**src/rtl/fbuf_pkg.sv**
```systemverilog
// ---------------------------------------------------------------------------
// fbuf_pkg
// Shared constants for the ping-pong frame buffer: image geometry, address
// and pixel widths, and the controller state encoding.
// ---------------------------------------------------------------------------
package fbuf_pkg;

  localparam int C_IMG_COLS    = 80;
  localparam int C_IMG_ROWS    = 60;
  localparam int C_IMG_PXLS    = C_IMG_COLS * C_IMG_ROWS;  // 4800
  localparam int C_NB_IMG_PXLS = 13;                       // pixel address width in one bank
  localparam int C_NB_BUF      = 12;                       // RGB444 pixel word

  // Address of the final pixel of a frame within a bank
  localparam logic [C_NB_IMG_PXLS-1:0] C_LAST_PXL = C_NB_IMG_PXLS'(C_IMG_PXLS - 1);

  // Controller state encoding
  localparam logic [1:0] C_ST_WAIT_SOF = 2'd0;
  localparam logic [1:0] C_ST_CAPTURE  = 2'd1;
  localparam logic [1:0] C_ST_FULL     = 2'd2;

  typedef enum logic [1:0] {
    WAIT_SOF = C_ST_WAIT_SOF,
    CAPTURE  = C_ST_CAPTURE,
    FULL     = C_ST_FULL
  } fbuf_state_t;

endpackage

```
**src/rtl/fbuf_pingpong_ctrl.sv**
```systemverilog
// ---------------------------------------------------------------------------
// fbuf_pingpong_ctrl
// Double-buffer controller between the camera capture path and the display
// read path. The camera fills one bank with a whole frame while the display
// reads the other; banks swap only at a display frame end that follows a
// complete camera frame, so the display never shows a torn image.
//
// Ports
//   clk, rst     clock, asynchronous active-high reset
//   cam_sof      camera start-of-frame pulse
//   cam_we       camera pixel strobe, cam_pixel carries the data
//   disp_eof     display frame-end pulse
//   freeze       hold the displayed frame (present only with FBUF_FREEZE_EN)
//   wr_en/wr_addr/wr_data  registered write port of the dual-bank RAM,
//                wr_addr = {write bank, pixel address}
//   rd_bank      bank MSB used by the display read address
//   frame_swap   one-clock pulse when the banks swap
//   drop_cnt     saturating count of short/aborted camera frames
//
// Build option: define FBUF_FREEZE_EN to add the freeze input.
// ---------------------------------------------------------------------------
module fbuf_pingpong_ctrl
  import fbuf_pkg::*;
(
  input  logic                     clk,
  input  logic                     rst,
  input  logic                     cam_sof,
  input  logic                     cam_we,
  input  logic [C_NB_BUF-1:0]      cam_pixel,
  input  logic                     disp_eof,
`ifdef FBUF_FREEZE_EN
  input  logic                     freeze,
`endif
  output logic                     wr_en,
  output logic [C_NB_IMG_PXLS:0]   wr_addr,
  output logic [C_NB_BUF-1:0]      wr_data,
  output logic                     rd_bank,
  output logic                     frame_swap,
  output logic [7:0]               drop_cnt
);

  fbuf_state_t              state_reg, state_next;
  logic [C_NB_IMG_PXLS-1:0] pixel_addr_reg, pixel_addr_next;
  logic                     rd_bank_reg, rd_bank_next;
  logic                     wr_en_reg, wr_en_next;
  logic [C_NB_IMG_PXLS:0]   wr_addr_reg, wr_addr_next;
  logic [C_NB_BUF-1:0]      wr_data_reg, wr_data_next;
  logic                     frame_swap_reg, frame_swap_next;
  logic [7:0]               drop_cnt_reg, drop_cnt_next;
  logic                     freeze_hold;

`ifdef FBUF_FREEZE_EN
  assign freeze_hold = freeze;
`else
  assign freeze_hold = 1'b0;
`endif

  always_ff @(posedge clk or posedge rst) begin
    if (rst) begin
      state_reg      <= WAIT_SOF;
      pixel_addr_reg <= '0;
      rd_bank_reg    <= 1'b1;   // write bank starts at 0, display reads bank 1
      wr_en_reg      <= 1'b0;
      wr_addr_reg    <= '0;
      wr_data_reg    <= '0;
      frame_swap_reg <= 1'b0;
      drop_cnt_reg   <= '0;
    end else begin
      state_reg      <= state_next;
      pixel_addr_reg <= pixel_addr_next;
      rd_bank_reg    <= rd_bank_next;
      wr_en_reg      <= wr_en_next;
      wr_addr_reg    <= wr_addr_next;
      wr_data_reg    <= wr_data_next;
      frame_swap_reg <= frame_swap_next;
      drop_cnt_reg   <= drop_cnt_next;
    end
  end

  always_comb begin
    state_next      = state_reg;
    pixel_addr_next = pixel_addr_reg;
    rd_bank_next    = rd_bank_reg;
    wr_en_next      = 1'b0;
    wr_addr_next    = wr_addr_reg;
    wr_data_next    = wr_data_reg;
    frame_swap_next = 1'b0;
    drop_cnt_next   = drop_cnt_reg;

    case (state_reg)
      WAIT_SOF: begin
        if (cam_sof) begin
          state_next      = CAPTURE;
          pixel_addr_next = '0;
        end
      end

      CAPTURE: begin
        // The write bank is always the complement of the display bank
        if (cam_we) begin
          wr_en_next   = 1'b1;
          wr_addr_next = {~rd_bank_reg, pixel_addr_reg};
          wr_data_next = cam_pixel;
        end
        // Completing the frame takes priority over a coincident cam_sof,
        // so a back-to-back sof on the last pixel does not count as a drop.
        if (cam_we && (pixel_addr_reg == C_LAST_PXL)) begin
          state_next = FULL;
        end else if (cam_sof) begin
          pixel_addr_next = '0;
          if (drop_cnt_reg != 8'hFF) begin
            drop_cnt_next = drop_cnt_reg + 8'd1;
          end
        end else if (cam_we) begin
          pixel_addr_next = pixel_addr_reg + 1'b1;
        end
      end

      FULL: begin
        if (disp_eof) begin
          state_next = WAIT_SOF;
          // With freeze held the captured frame is discarded and the
          // write bank is simply refilled.
          if (!freeze_hold) begin
            rd_bank_next    = ~rd_bank_reg;
            frame_swap_next = 1'b1;
          end
        end
      end

      default: state_next = WAIT_SOF;
    endcase
  end

  assign wr_en      = wr_en_reg;
  assign wr_addr    = wr_addr_reg;
  assign wr_data    = wr_data_reg;
  assign rd_bank    = rd_bank_reg;
  assign frame_swap = frame_swap_reg;
  assign drop_cnt   = drop_cnt_reg;

endmodule

```
**config.mk**
```make
export PLATFORM = ihp-sg13g2
export DESIGN_NAME = fbuf_pingpong_ctrl
export DESIGN_NICKNAME = d
export VERILOG_FILES = /design/src/rtl/fbuf_pkg.sv /design/src/rtl/fbuf_pingpong_ctrl.sv
export SDC_FILE = /design/constraint.sdc
export NUM_CORES = 1
export LEC_CHECK = 0
export ABC_CLOCK_PERIOD_IN_PS = 1200
export BUFFER_PORTS_ARGS = -buffer_cell sg13g2_buf_2
export CORE_MARGIN = 22
export CORE_UTILIZATION = 49
export DETAILED_ROUTE_END_ITERATION = 16
export GPL_ROUTABILITY_DRIVEN = 0
export PLACE_DENSITY = 0.78
export SYNTH_ARGS = -nofsm -noshare
export SYNTH_HDL_FRONTEND = slang
export SYNTH_SLANG_ARGS = --single-unit
```
**constraint.sdc**
```tcl
create_clock -name clk -period 1.2 [get_ports clk]
set_input_delay 0.18 -clock clk [delete_from_list [all_inputs] [get_ports clk]]
set_output_delay 0.18 -clock clk [all_outputs]
set_load 0.05 [all_outputs]
```
==> results of run 1 <==
==> report_power, final <==
part	internal [mW]	switching (mW)
sequential	2.53	0.0881
combinational	0.218	0.427
clock	0.286	0.363
==> per-layer routing <==
layer   vias up  GRT usage  part of all wire
Metal1      952          -                 -
Metal2      762      0.158              0.58
Metal3       26     0.0813              0.40
Metal4        0          0             0.016
Metal5        -          0                 0
==> critical path, stage by stage, from the launching register on <==
cell and delay [ns]:
dfrbpq_1 0.24, nor2b_2 0.18, nand2_1 0.09, a21oi_2 0.16, nand4_1 0.20, xnor2_1 0.13
==> final timing paths <==
kind                                    from     endpoint  slack [ns]  cells after the start
worst max-delay path            state_reg[0]  drop_cnt[4]        0.07                      5
worst min-delay path                disp_eof   frame_swap        0.12                      2
worst max register to register  state_reg[0]  drop_cnt[4]        0.07                      5
worst min register to register   wr_addr[13]  wr_addr[13]        0.29                      2
max in group asynchronous                rst   wr_data[0]        0.58                      4
min in group asynchronous                rst        wr_en        0.21                      2
==> final cells by class <==
type                    count  area share
repair buffers             91       0.160
clock inverters             4     0.00424
multi-input cells         136       0.301
clock buffers               9      0.0254
inverters                  12      0.0131
flip-flops and latches     52       0.496
==> synth_stat cells <==
cell      count
dfrbpq_1     52
o21ai_1      25
mux2_1       22
nand2_1      15
inv_1        12
a21oi_1      10
nand2b_1      7
xnor2_1       7
and2_1        6
nand4_1       6
and3_1        5
nand3_1       5
a21o_1        4
nor2_1        4
nor2b_1       4
nor3_1        4
buf_2         3
or2_1         3
buf_1         2
nor4_1        2
nor4_2        2
a21oi_2       1
buf_8         1
mux2_2        1
nand3b_1      1
nor2_2        1
nor2b_2       1
==> logic make-up after synthesis <==
group | count (synthesis) | share of synthesized area
mux | 23 | 0.0995
flops | 52 | 0.605
buf+inv | 18 | 0.0310
simple gates | 66 | 0.150
xor+xnor | 7 | 0.0241
compound gates | 40 | 0.0909
==> repair_timing <==
| item | in CTS | in global routing |
|---|---|---|
| setup buffers | 0 | 1 |
| resized for setup | 0 | 8 |
| setup endpoints to repair | 0 | 12 |
| hold buffers | 0 | 0 |
==> through the flow <==
stage,cells,area (um2),power [mW]
2_1_floorplan,206,4210,3.07
3_3_place_gp,290,4940,3.28
3_5_place_dp,290,4940,3.30
4_1_cts,303,5090,3.94
5_1_grt,304,5140,4.05
6_report,304,5140,3.92
==> impl_metrics.env, run 1 <==
export IMPL_status="complete, no violations"
export IMPL_postSynthAreaPerCell_um2=20.5
export IMPL_grt_overflow_total=0
export IMPL_wire_per_inst_um=25.5
export IMPL_clk_latency_ns=0.23
export IMPL_tns_ns=0
export IMPL_io_buffers=53
export IMPL_cp_required_ns=1.29
export IMPL_crit_path_start_kind="flop"
export IMPL_maxCapViolations=0
export IMPL_yosysUniqueCellTypes=27
export IMPL_drv_fanout=0
export IMPL_diodes=0
export IMPL_yosysSeqAreaShare=0.605
export IMPL_wirelength_um=7740
export IMPL_yosysWarnings=1
export IMPL_wl_metal2_um=4530
export IMPL_setup_viol_count_final=0
export IMPL_p_leak_nw=231
export IMPL_avgViaCountPerCell=5.72
export IMPL_post_place_ws_ns=0.0747
export IMPL_fin_crit_ns=1.13
export IMPL_max_freq_mhz=886
export IMPL_drive_gt1_frac=0.276
export IMPL_timing_hold_ws_ns=0.122
export IMPL_slew_headroom=0.912
export IMPL_layout_commonest_cell="buf_2"
export IMPL_grt_pass1_wl_um=11500
export IMPL_die_y_um=137
export IMPL_grt_pass1_vias=1734
export IMPL_tap_cells=0
export IMPL_clkTransAtPathRegs_ns=0.05
export IMPL_critical_path_class="reg2reg"
export IMPL_clk_path_buf_depth=2
export IMPL_multi_input_area_um2=1550
export IMPL_die_area_um2=18700
export IMPL_cts_htree_levels=3
export IMPL_io_pins=54
export IMPL_fin_ws_ns=0.0719
export IMPL_power_density_nw_per_um2=762
export IMPL_rows=24
export IMPL_grt_max_degree=9
export IMPL_syn_nets=223
export IMPL_grt_use_total=0.0575
export IMPL_cts_tree="built"
export IMPL_core_area_um2=8400
export IMPL_numCtsBuffers=9
export IMPL_worst_pin_slew_ns=0.219
export IMPL_ys_ff_latch=52
export IMPL_place_detailed_hpwl_um=6190
export IMPL_netlist_area_um2=4210
export IMPL_ant_nets=0
export IMPL_final_cell_mix="59 x buf_2, 51 x dfrbpq_1, 27 x buf_1"
export IMPL_dr_total_vias=1740
export IMPL_drc=0
export IMPL_skew_ns=0.00548
export IMPL_nets=319
export IMPL_finalCritPeriodShare=0.940
export IMPL_hold_path_class="in2reg"
export IMPL_crit_fanout=8
export IMPL_first_pass_iters=4
export IMPL_cts_root_buf="buf_4"
export IMPL_peakVddDrop_uv=7780
export IMPL_seqCellArea_um2=2550
export IMPL_initialDrtViolationCount=60
export IMPL_initial_core_util=0.501
export IMPL_largest_reg_flops=14
export IMPL_critPathArrivalTime_ns=1.22
export IMPL_post_route_util=0.612
export IMPL_antenna_found_initial=0
export IMPL_chipWidth_um=137
export IMPL_synth_top_cell_area_share=0.605
export IMPL_area_growth_pct=22.0
export IMPL_clock_sinks=52
export IMPL_metal4_length_um=121
export IMPL_final_max_slew_viol_count=0
export IMPL_dr_wl_metal3_um=3090
export IMPL_syn_instance_count=206
export IMPL_yosys_area_top_type="dfrbpq_1"
export IMPL_finalHoldViolCount=0
export IMPL_synth_area_leaders="dfrbpq_1 60%, mux2_1 9.5%, o21ai_1 5.4%, nand2_1 2.6%, xnor2_1 2.4%"
export IMPL_nFillCells=441
export IMPL_crit_path_end_kind="flop"
No activity file was read; power rests on OpenSTA's default activity.
==> run 2: changes to the inputs <==
Settings changed: CORE_UTILIZATION 49 to 50, CTS_BUF_LIST from default to sg13g2_buf_8, PLACE_DENSITY 0.78 to 0.79.
==> impl_metrics.env, run 2 (synthesized netlist as in run 1, its figures left out) <==
export IMPL_layout_commonest_cell="buf_2"
export IMPL_total_power_mw=4.22
export IMPL_dr_wl_metal3_um=3140
export IMPL_drive_gt1_frac=0.264
export IMPL_chipWidth_um=136
export IMPL_peakVddDrop_uv=7500
export IMPL_final_max_slew_viol_count=0
export IMPL_cts_tree="built"
export IMPL_wirelength_um=7440
export IMPL_setup_viol_count_final=0
export IMPL_grt_pass1_vias=1795
export IMPL_core_area_um2=8320
export IMPL_crit_path_end_kind="flop"
export IMPL_cpMaxStageDelayCell="a21o_1"
export IMPL_multi_input_area_um2=1550
export IMPL_cts_root_buf="buf_8"
export IMPL_clk_latency_ns=0.17
export IMPL_initialDrtViolationCount=66
export IMPL_skew_ns=0.00310
export IMPL_fin_crit_ns=1.11
export IMPL_drc=0
export IMPL_diodes=0
export IMPL_worst_pin_slew_ns=0.239
export IMPL_wire_per_inst_um=24.6
export IMPL_critical_path_class="reg2reg"
export IMPL_cp_required_ns=1.25
export IMPL_wl_metal2_um=4080
export IMPL_clkTransAtPathRegs_ns=0.03
export IMPL_grt_use_metal2=0.154
export IMPL_maxCapViolations=0
export IMPL_critical_path_max_stage_delay_ns=0.24
export IMPL_largest_reg_flops=14
export IMPL_area_growth_pct=23.1
export IMPL_grt_max_degree=9
export IMPL_clk_path_buf_depth=2
export IMPL_power_density_nw_per_um2=814
export IMPL_nFillCells=417
export IMPL_finalCritPeriodShare=0.927
export IMPL_status="complete, no violations"
export IMPL_metal4_length_um=224
export IMPL_grt_use_total=0.0575
export IMPL_path_cells="nand4_1, buf_1, nor2_2, a21o_1, buf_1, o21ai_1"
export IMPL_finalInstanceArea_um2=5190
export IMPL_cts_htree_levels=3
export IMPL_drv_fanout=0
export IMPL_path_buf_inv=2
export IMPL_place_detailed_hpwl_um=5850
export IMPL_antenna_found_initial=0
export IMPL_avgViaCountPerCell=5.80
export IMPL_dr_total_vias=1756
export IMPL_critPathArrivalTime_ns=1.16
export IMPL_seqCellArea_um2=2550
export IMPL_hold_path_class="in2reg"
export IMPL_crit_fanout=7
export IMPL_path_delay_family="compound AO/OA/AOI/OAI gates"
export IMPL_grt_pass1_wl_um=11500
export IMPL_ant_nets=0
export IMPL_die_area_um2=18400
export IMPL_nets=318
export IMPL_crit_path_start_kind="flop"
export IMPL_clock_sinks=52
export IMPL_dpl_cell_area_um2=4920
export IMPL_gr_usage_metal4=0
export IMPL_finalHoldViolCount=0
export IMPL_grt_overflow_total=0
export IMPL_rsz0062_at_grt="no"
export IMPL_rows=24
export IMPL_numCtsBuffers=9
export IMPL_max_freq_mhz=899
export IMPL_die_y_um=136
export IMPL_slew_headroom=0.905
export IMPL_io_pins=54
export IMPL_post_route_util=0.624
export IMPL_crit_path_frequent_cell="buf_1"
export IMPL_first_pass_iters=4
export IMPL_use_metal3=0.0850
export IMPL_p_leak_nw=230
export IMPL_top_usage_layer="Metal2"
export IMPL_io_buffers=53
export IMPL_final_cell_mix="58 x buf_2, 52 x dfrbpq_1, 29 x buf_1"
export IMPL_holdBufCountCts=0
export IMPL_tap_cells=0
export IMPL_initial_core_util=0.507
export IMPL_tns_ns=0
## run 2: cell type report
class | count | share of cell area
clock buffers | 9 | 0.0409
multi-input cells | 136 | 0.299
inverters | 12 | 0.0129
clock inverters | 4 | 0.00420
repair buffers | 90 | 0.152
flip-flops and latches | 52 | 0.491
## run 2: metrics by stage
stage | worst slack, ns | cells | hold WS (ns)
floorplan | 0.0206 | 206 | 0.267
global placement | 0.101 | 289 | 0.272
detailed placement | 0.0876 | 289 | 0.275
CTS | 0.0684 | 302 | 0.175
global route | 0.00170 | 303 | 0.174
finish | 0.0881 | 303 | 0.183
## run 2: path summary, 6_finish.rpt
path                                endpoint  cells after the start  slack (ns)              start
max in group asynchronous         wr_data[9]                      4        0.50                rst
min                               frame_swap                      2        0.18           disp_eof
max reg2reg                pixel_addr_reg[1]                      6        0.09  pixel_addr_reg[4]
max                        pixel_addr_reg[1]                      6        0.09  pixel_addr_reg[4]
min in group asynchronous  pixel_addr_reg[7]                      2        0.26                rst
min reg2reg                      wr_addr[13]                      2        0.28        wr_addr[13]
## run 2: worst reg2reg max path: stages, from the launching register on
cell	delay, ns
dfrbpq_1	0.19
nand4_1	0.11
buf_1	0.14
nor2_2	0.10
a21o_1	0.24
buf_1	0.14
o21ai_1	0.08
## run 2: what timing repair did
item,4_1_cts,5_1_grt
setup endpoints to repair,0,18
setup buffers,0,1
gates resized for setup,0,3
## run 2: layer usage
metal,share of wire,vias up
Metal1,-,953
Metal2,0.55,768
Metal3,0.42,35
Metal4,0.030,0
Metal5,0,-
## run 2: where the power goes
group	switching [mW]	internal (mW)
combinational	0.416	0.214
clock	0.403	0.562
sequential	0.0811	2.54
total	0.901	3.32
==> run 3: changes to the inputs <==
Settings changed: REMOVE_ABC_BUFFERS from default to 1.
==> impl_metrics.env, run 3 (synthesized netlist as in run 1, its figures left out) <==
export IMPL_crit_path_start_kind="flop"
export IMPL_power_density_nw_per_um2=814
export IMPL_chipWidth_um=136
export IMPL_grt_max_degree=9
export IMPL_rsz0062_at_grt="yes"
export IMPL_die_area_um2=18400
export IMPL_worst_pin_slew_ns=0.259
export IMPL_cts_tree="built"
export IMPL_seqCellArea_um2=2550
export IMPL_nFillCells=406
export IMPL_drc=0
export IMPL_nets=318
export IMPL_final_max_slew_viol_count=0
export IMPL_clkTransAtPathRegs_ns=0.03
export IMPL_dpl_cell_area_um2=4950
export IMPL_tap_cells=0
export IMPL_crit_path_end_kind="flop"
export IMPL_avgViaCountPerCell=5.86
export IMPL_place_detailed_hpwl_um=5790
export IMPL_drive_gt1_frac=0.264
export IMPL_final_cell_mix="56 x buf_2, 52 x dfrbpq_1, 28 x buf_1"
export IMPL_grt_pass1_wl_um=11400
export IMPL_critPathArrivalTime_ns=1.20
export IMPL_status="complete, no violations"
export IMPL_io_buffers=53
export IMPL_wire_per_inst_um=24.3
export IMPL_grt_use_total=0.0568
export IMPL_clock_sinks=52
export IMPL_cts_htree_levels=3
export IMPL_largest_reg_flops=14
export IMPL_skew_ns=0.00278
export IMPL_core_area_um2=8320
export IMPL_metal4_length_um=80
export IMPL_fin_ws_ns=0.0555
export IMPL_finalInstanceArea_um2=5220
export IMPL_hold_path_class="in2reg"
export IMPL_max_freq_mhz=874
export IMPL_ant_nets=0
export IMPL_finalCritPeriodShare=0.954
export IMPL_wl_metal2_um=3940
export IMPL_diodes=0
export IMPL_clk_latency_ns=0.17
export IMPL_p_leak_nw=228
export IMPL_post_place_ws_ns=0.0425
export IMPL_slew_headroom=0.897
export IMPL_maxCapViolations=0
export IMPL_grt_overflow_total=0
export IMPL_finalHoldViolCount=0
export IMPL_initialDrtViolationCount=49
export IMPL_grt_pass1_vias=1822
export IMPL_fin_crit_ns=1.14
export IMPL_die_y_um=136
export IMPL_io_pins=54
export IMPL_critical_path_class="reg2reg"
export IMPL_setup_viol_count_final=0
export IMPL_crit_fanout=8
export IMPL_cts_root_buf="buf_8"
export IMPL_routed_top_layer="Metal4"
export IMPL_dr_total_vias=1775
export IMPL_cp_required_ns=1.26
export IMPL_area_growth_pct=23.9
export IMPL_wirelength_um=7360
export IMPL_peakVddDrop_uv=8050
export IMPL_total_power_mw=4.25
export IMPL_holdBufCountCts=0
export IMPL_tns_ns=0
export IMPL_antenna_found_initial=0
export IMPL_numCtsBuffers=9
export IMPL_drv_fanout=0
export IMPL_dr_wl_metal3_um=3350
export IMPL_clk_path_buf_depth=2
export IMPL_multi_input_area_um2=1550
export IMPL_layout_commonest_cell="buf_2"
export IMPL_rows=24
export IMPL_first_pass_iters=4
export IMPL_post_route_util=0.628
export IMPL_initial_core_util=0.507
## run 3: changes by cell type in the layout (fill, tap and decap cells not counted)
| cell | previous run | this run |
|---|---|---|
| buf_2 | 58 | 56 |
| buf_8 | 10 | 12 |
| a21o_1 | 4 | 3 |
| a21o_2 | 0 | 1 |
| buf_1 | 29 | 28 |
| buf_4 | 2 | 3 |
| inv_1 | 15 | 16 |
| inv_2 | 1 | 0 |
| nor2b_1 | 3 | 4 |
| nor2b_2 | 2 | 1 |
## run 3: repair_timing
action,in CTS,in global routing
setup buffers,0,3
endpoints found under the setup margin,0,13
resized for setup,0,4
## run 3: critical path, stage by stage (launching register included)
cell and delay (ns):
dfrbpq_1 0.20, nand2b_1 0.11, nor4_2 0.23, buf_1 0.14
a21oi_2 0.12, and3_1 0.13, or2_1 0.10
## run 3: power by group
part	internal, mW	switching [mW]	total, mW
logic	0.231	0.434	0.665
registers	2.54	0.0684	2.61
clock network	0.562	0.409	0.971
total	3.34	0.911	4.25
## run 3: worst paths after layout
check / from / end / slack, ns / cells after the start
worst min register to register: wr_addr[12] / wr_addr[12] / 0.28 / 2
min in group asynchronous: rst / pixel_addr_reg[11] / 0.34 / 2
worst min-delay path: disp_eof / frame_swap / 0.18 / 2
worst max register to register: pixel_addr_reg[6] / drop_cnt[7] / 0.06 / 6
max in group asynchronous: rst / wr_addr[2] / 0.53 / 3
worst max-delay path: pixel_addr_reg[6] / drop_cnt[7] / 0.06 / 6
## run 3: layer usage
| layer | up-vias | GRT usage |
|---|---|---|
| Metal1 | 955 | - |
| Metal2 | 794 | 0.143 |
| Metal3 | 26 | 0.0907 |
| Metal4 | 0 | 0 |
| Metal5 | - | 0 |
## run 3: through the flow
step | hold WS, ns | instances
floorplan | 0.267 | 200
global placement | 0.273 | 287
detailed placement | 0.278 | 287
CTS | 0.169 | 300
global route | 0.167 | 303
finish | 0.178 | 303
## run 3: layout make-up
type                    count  area share
inverters                  12      0.0125
repair buffers             90       0.158
clock buffers               9      0.0407
multi-input cells         136       0.296
flip-flops and latches     52       0.488
clock inverters             4     0.00417
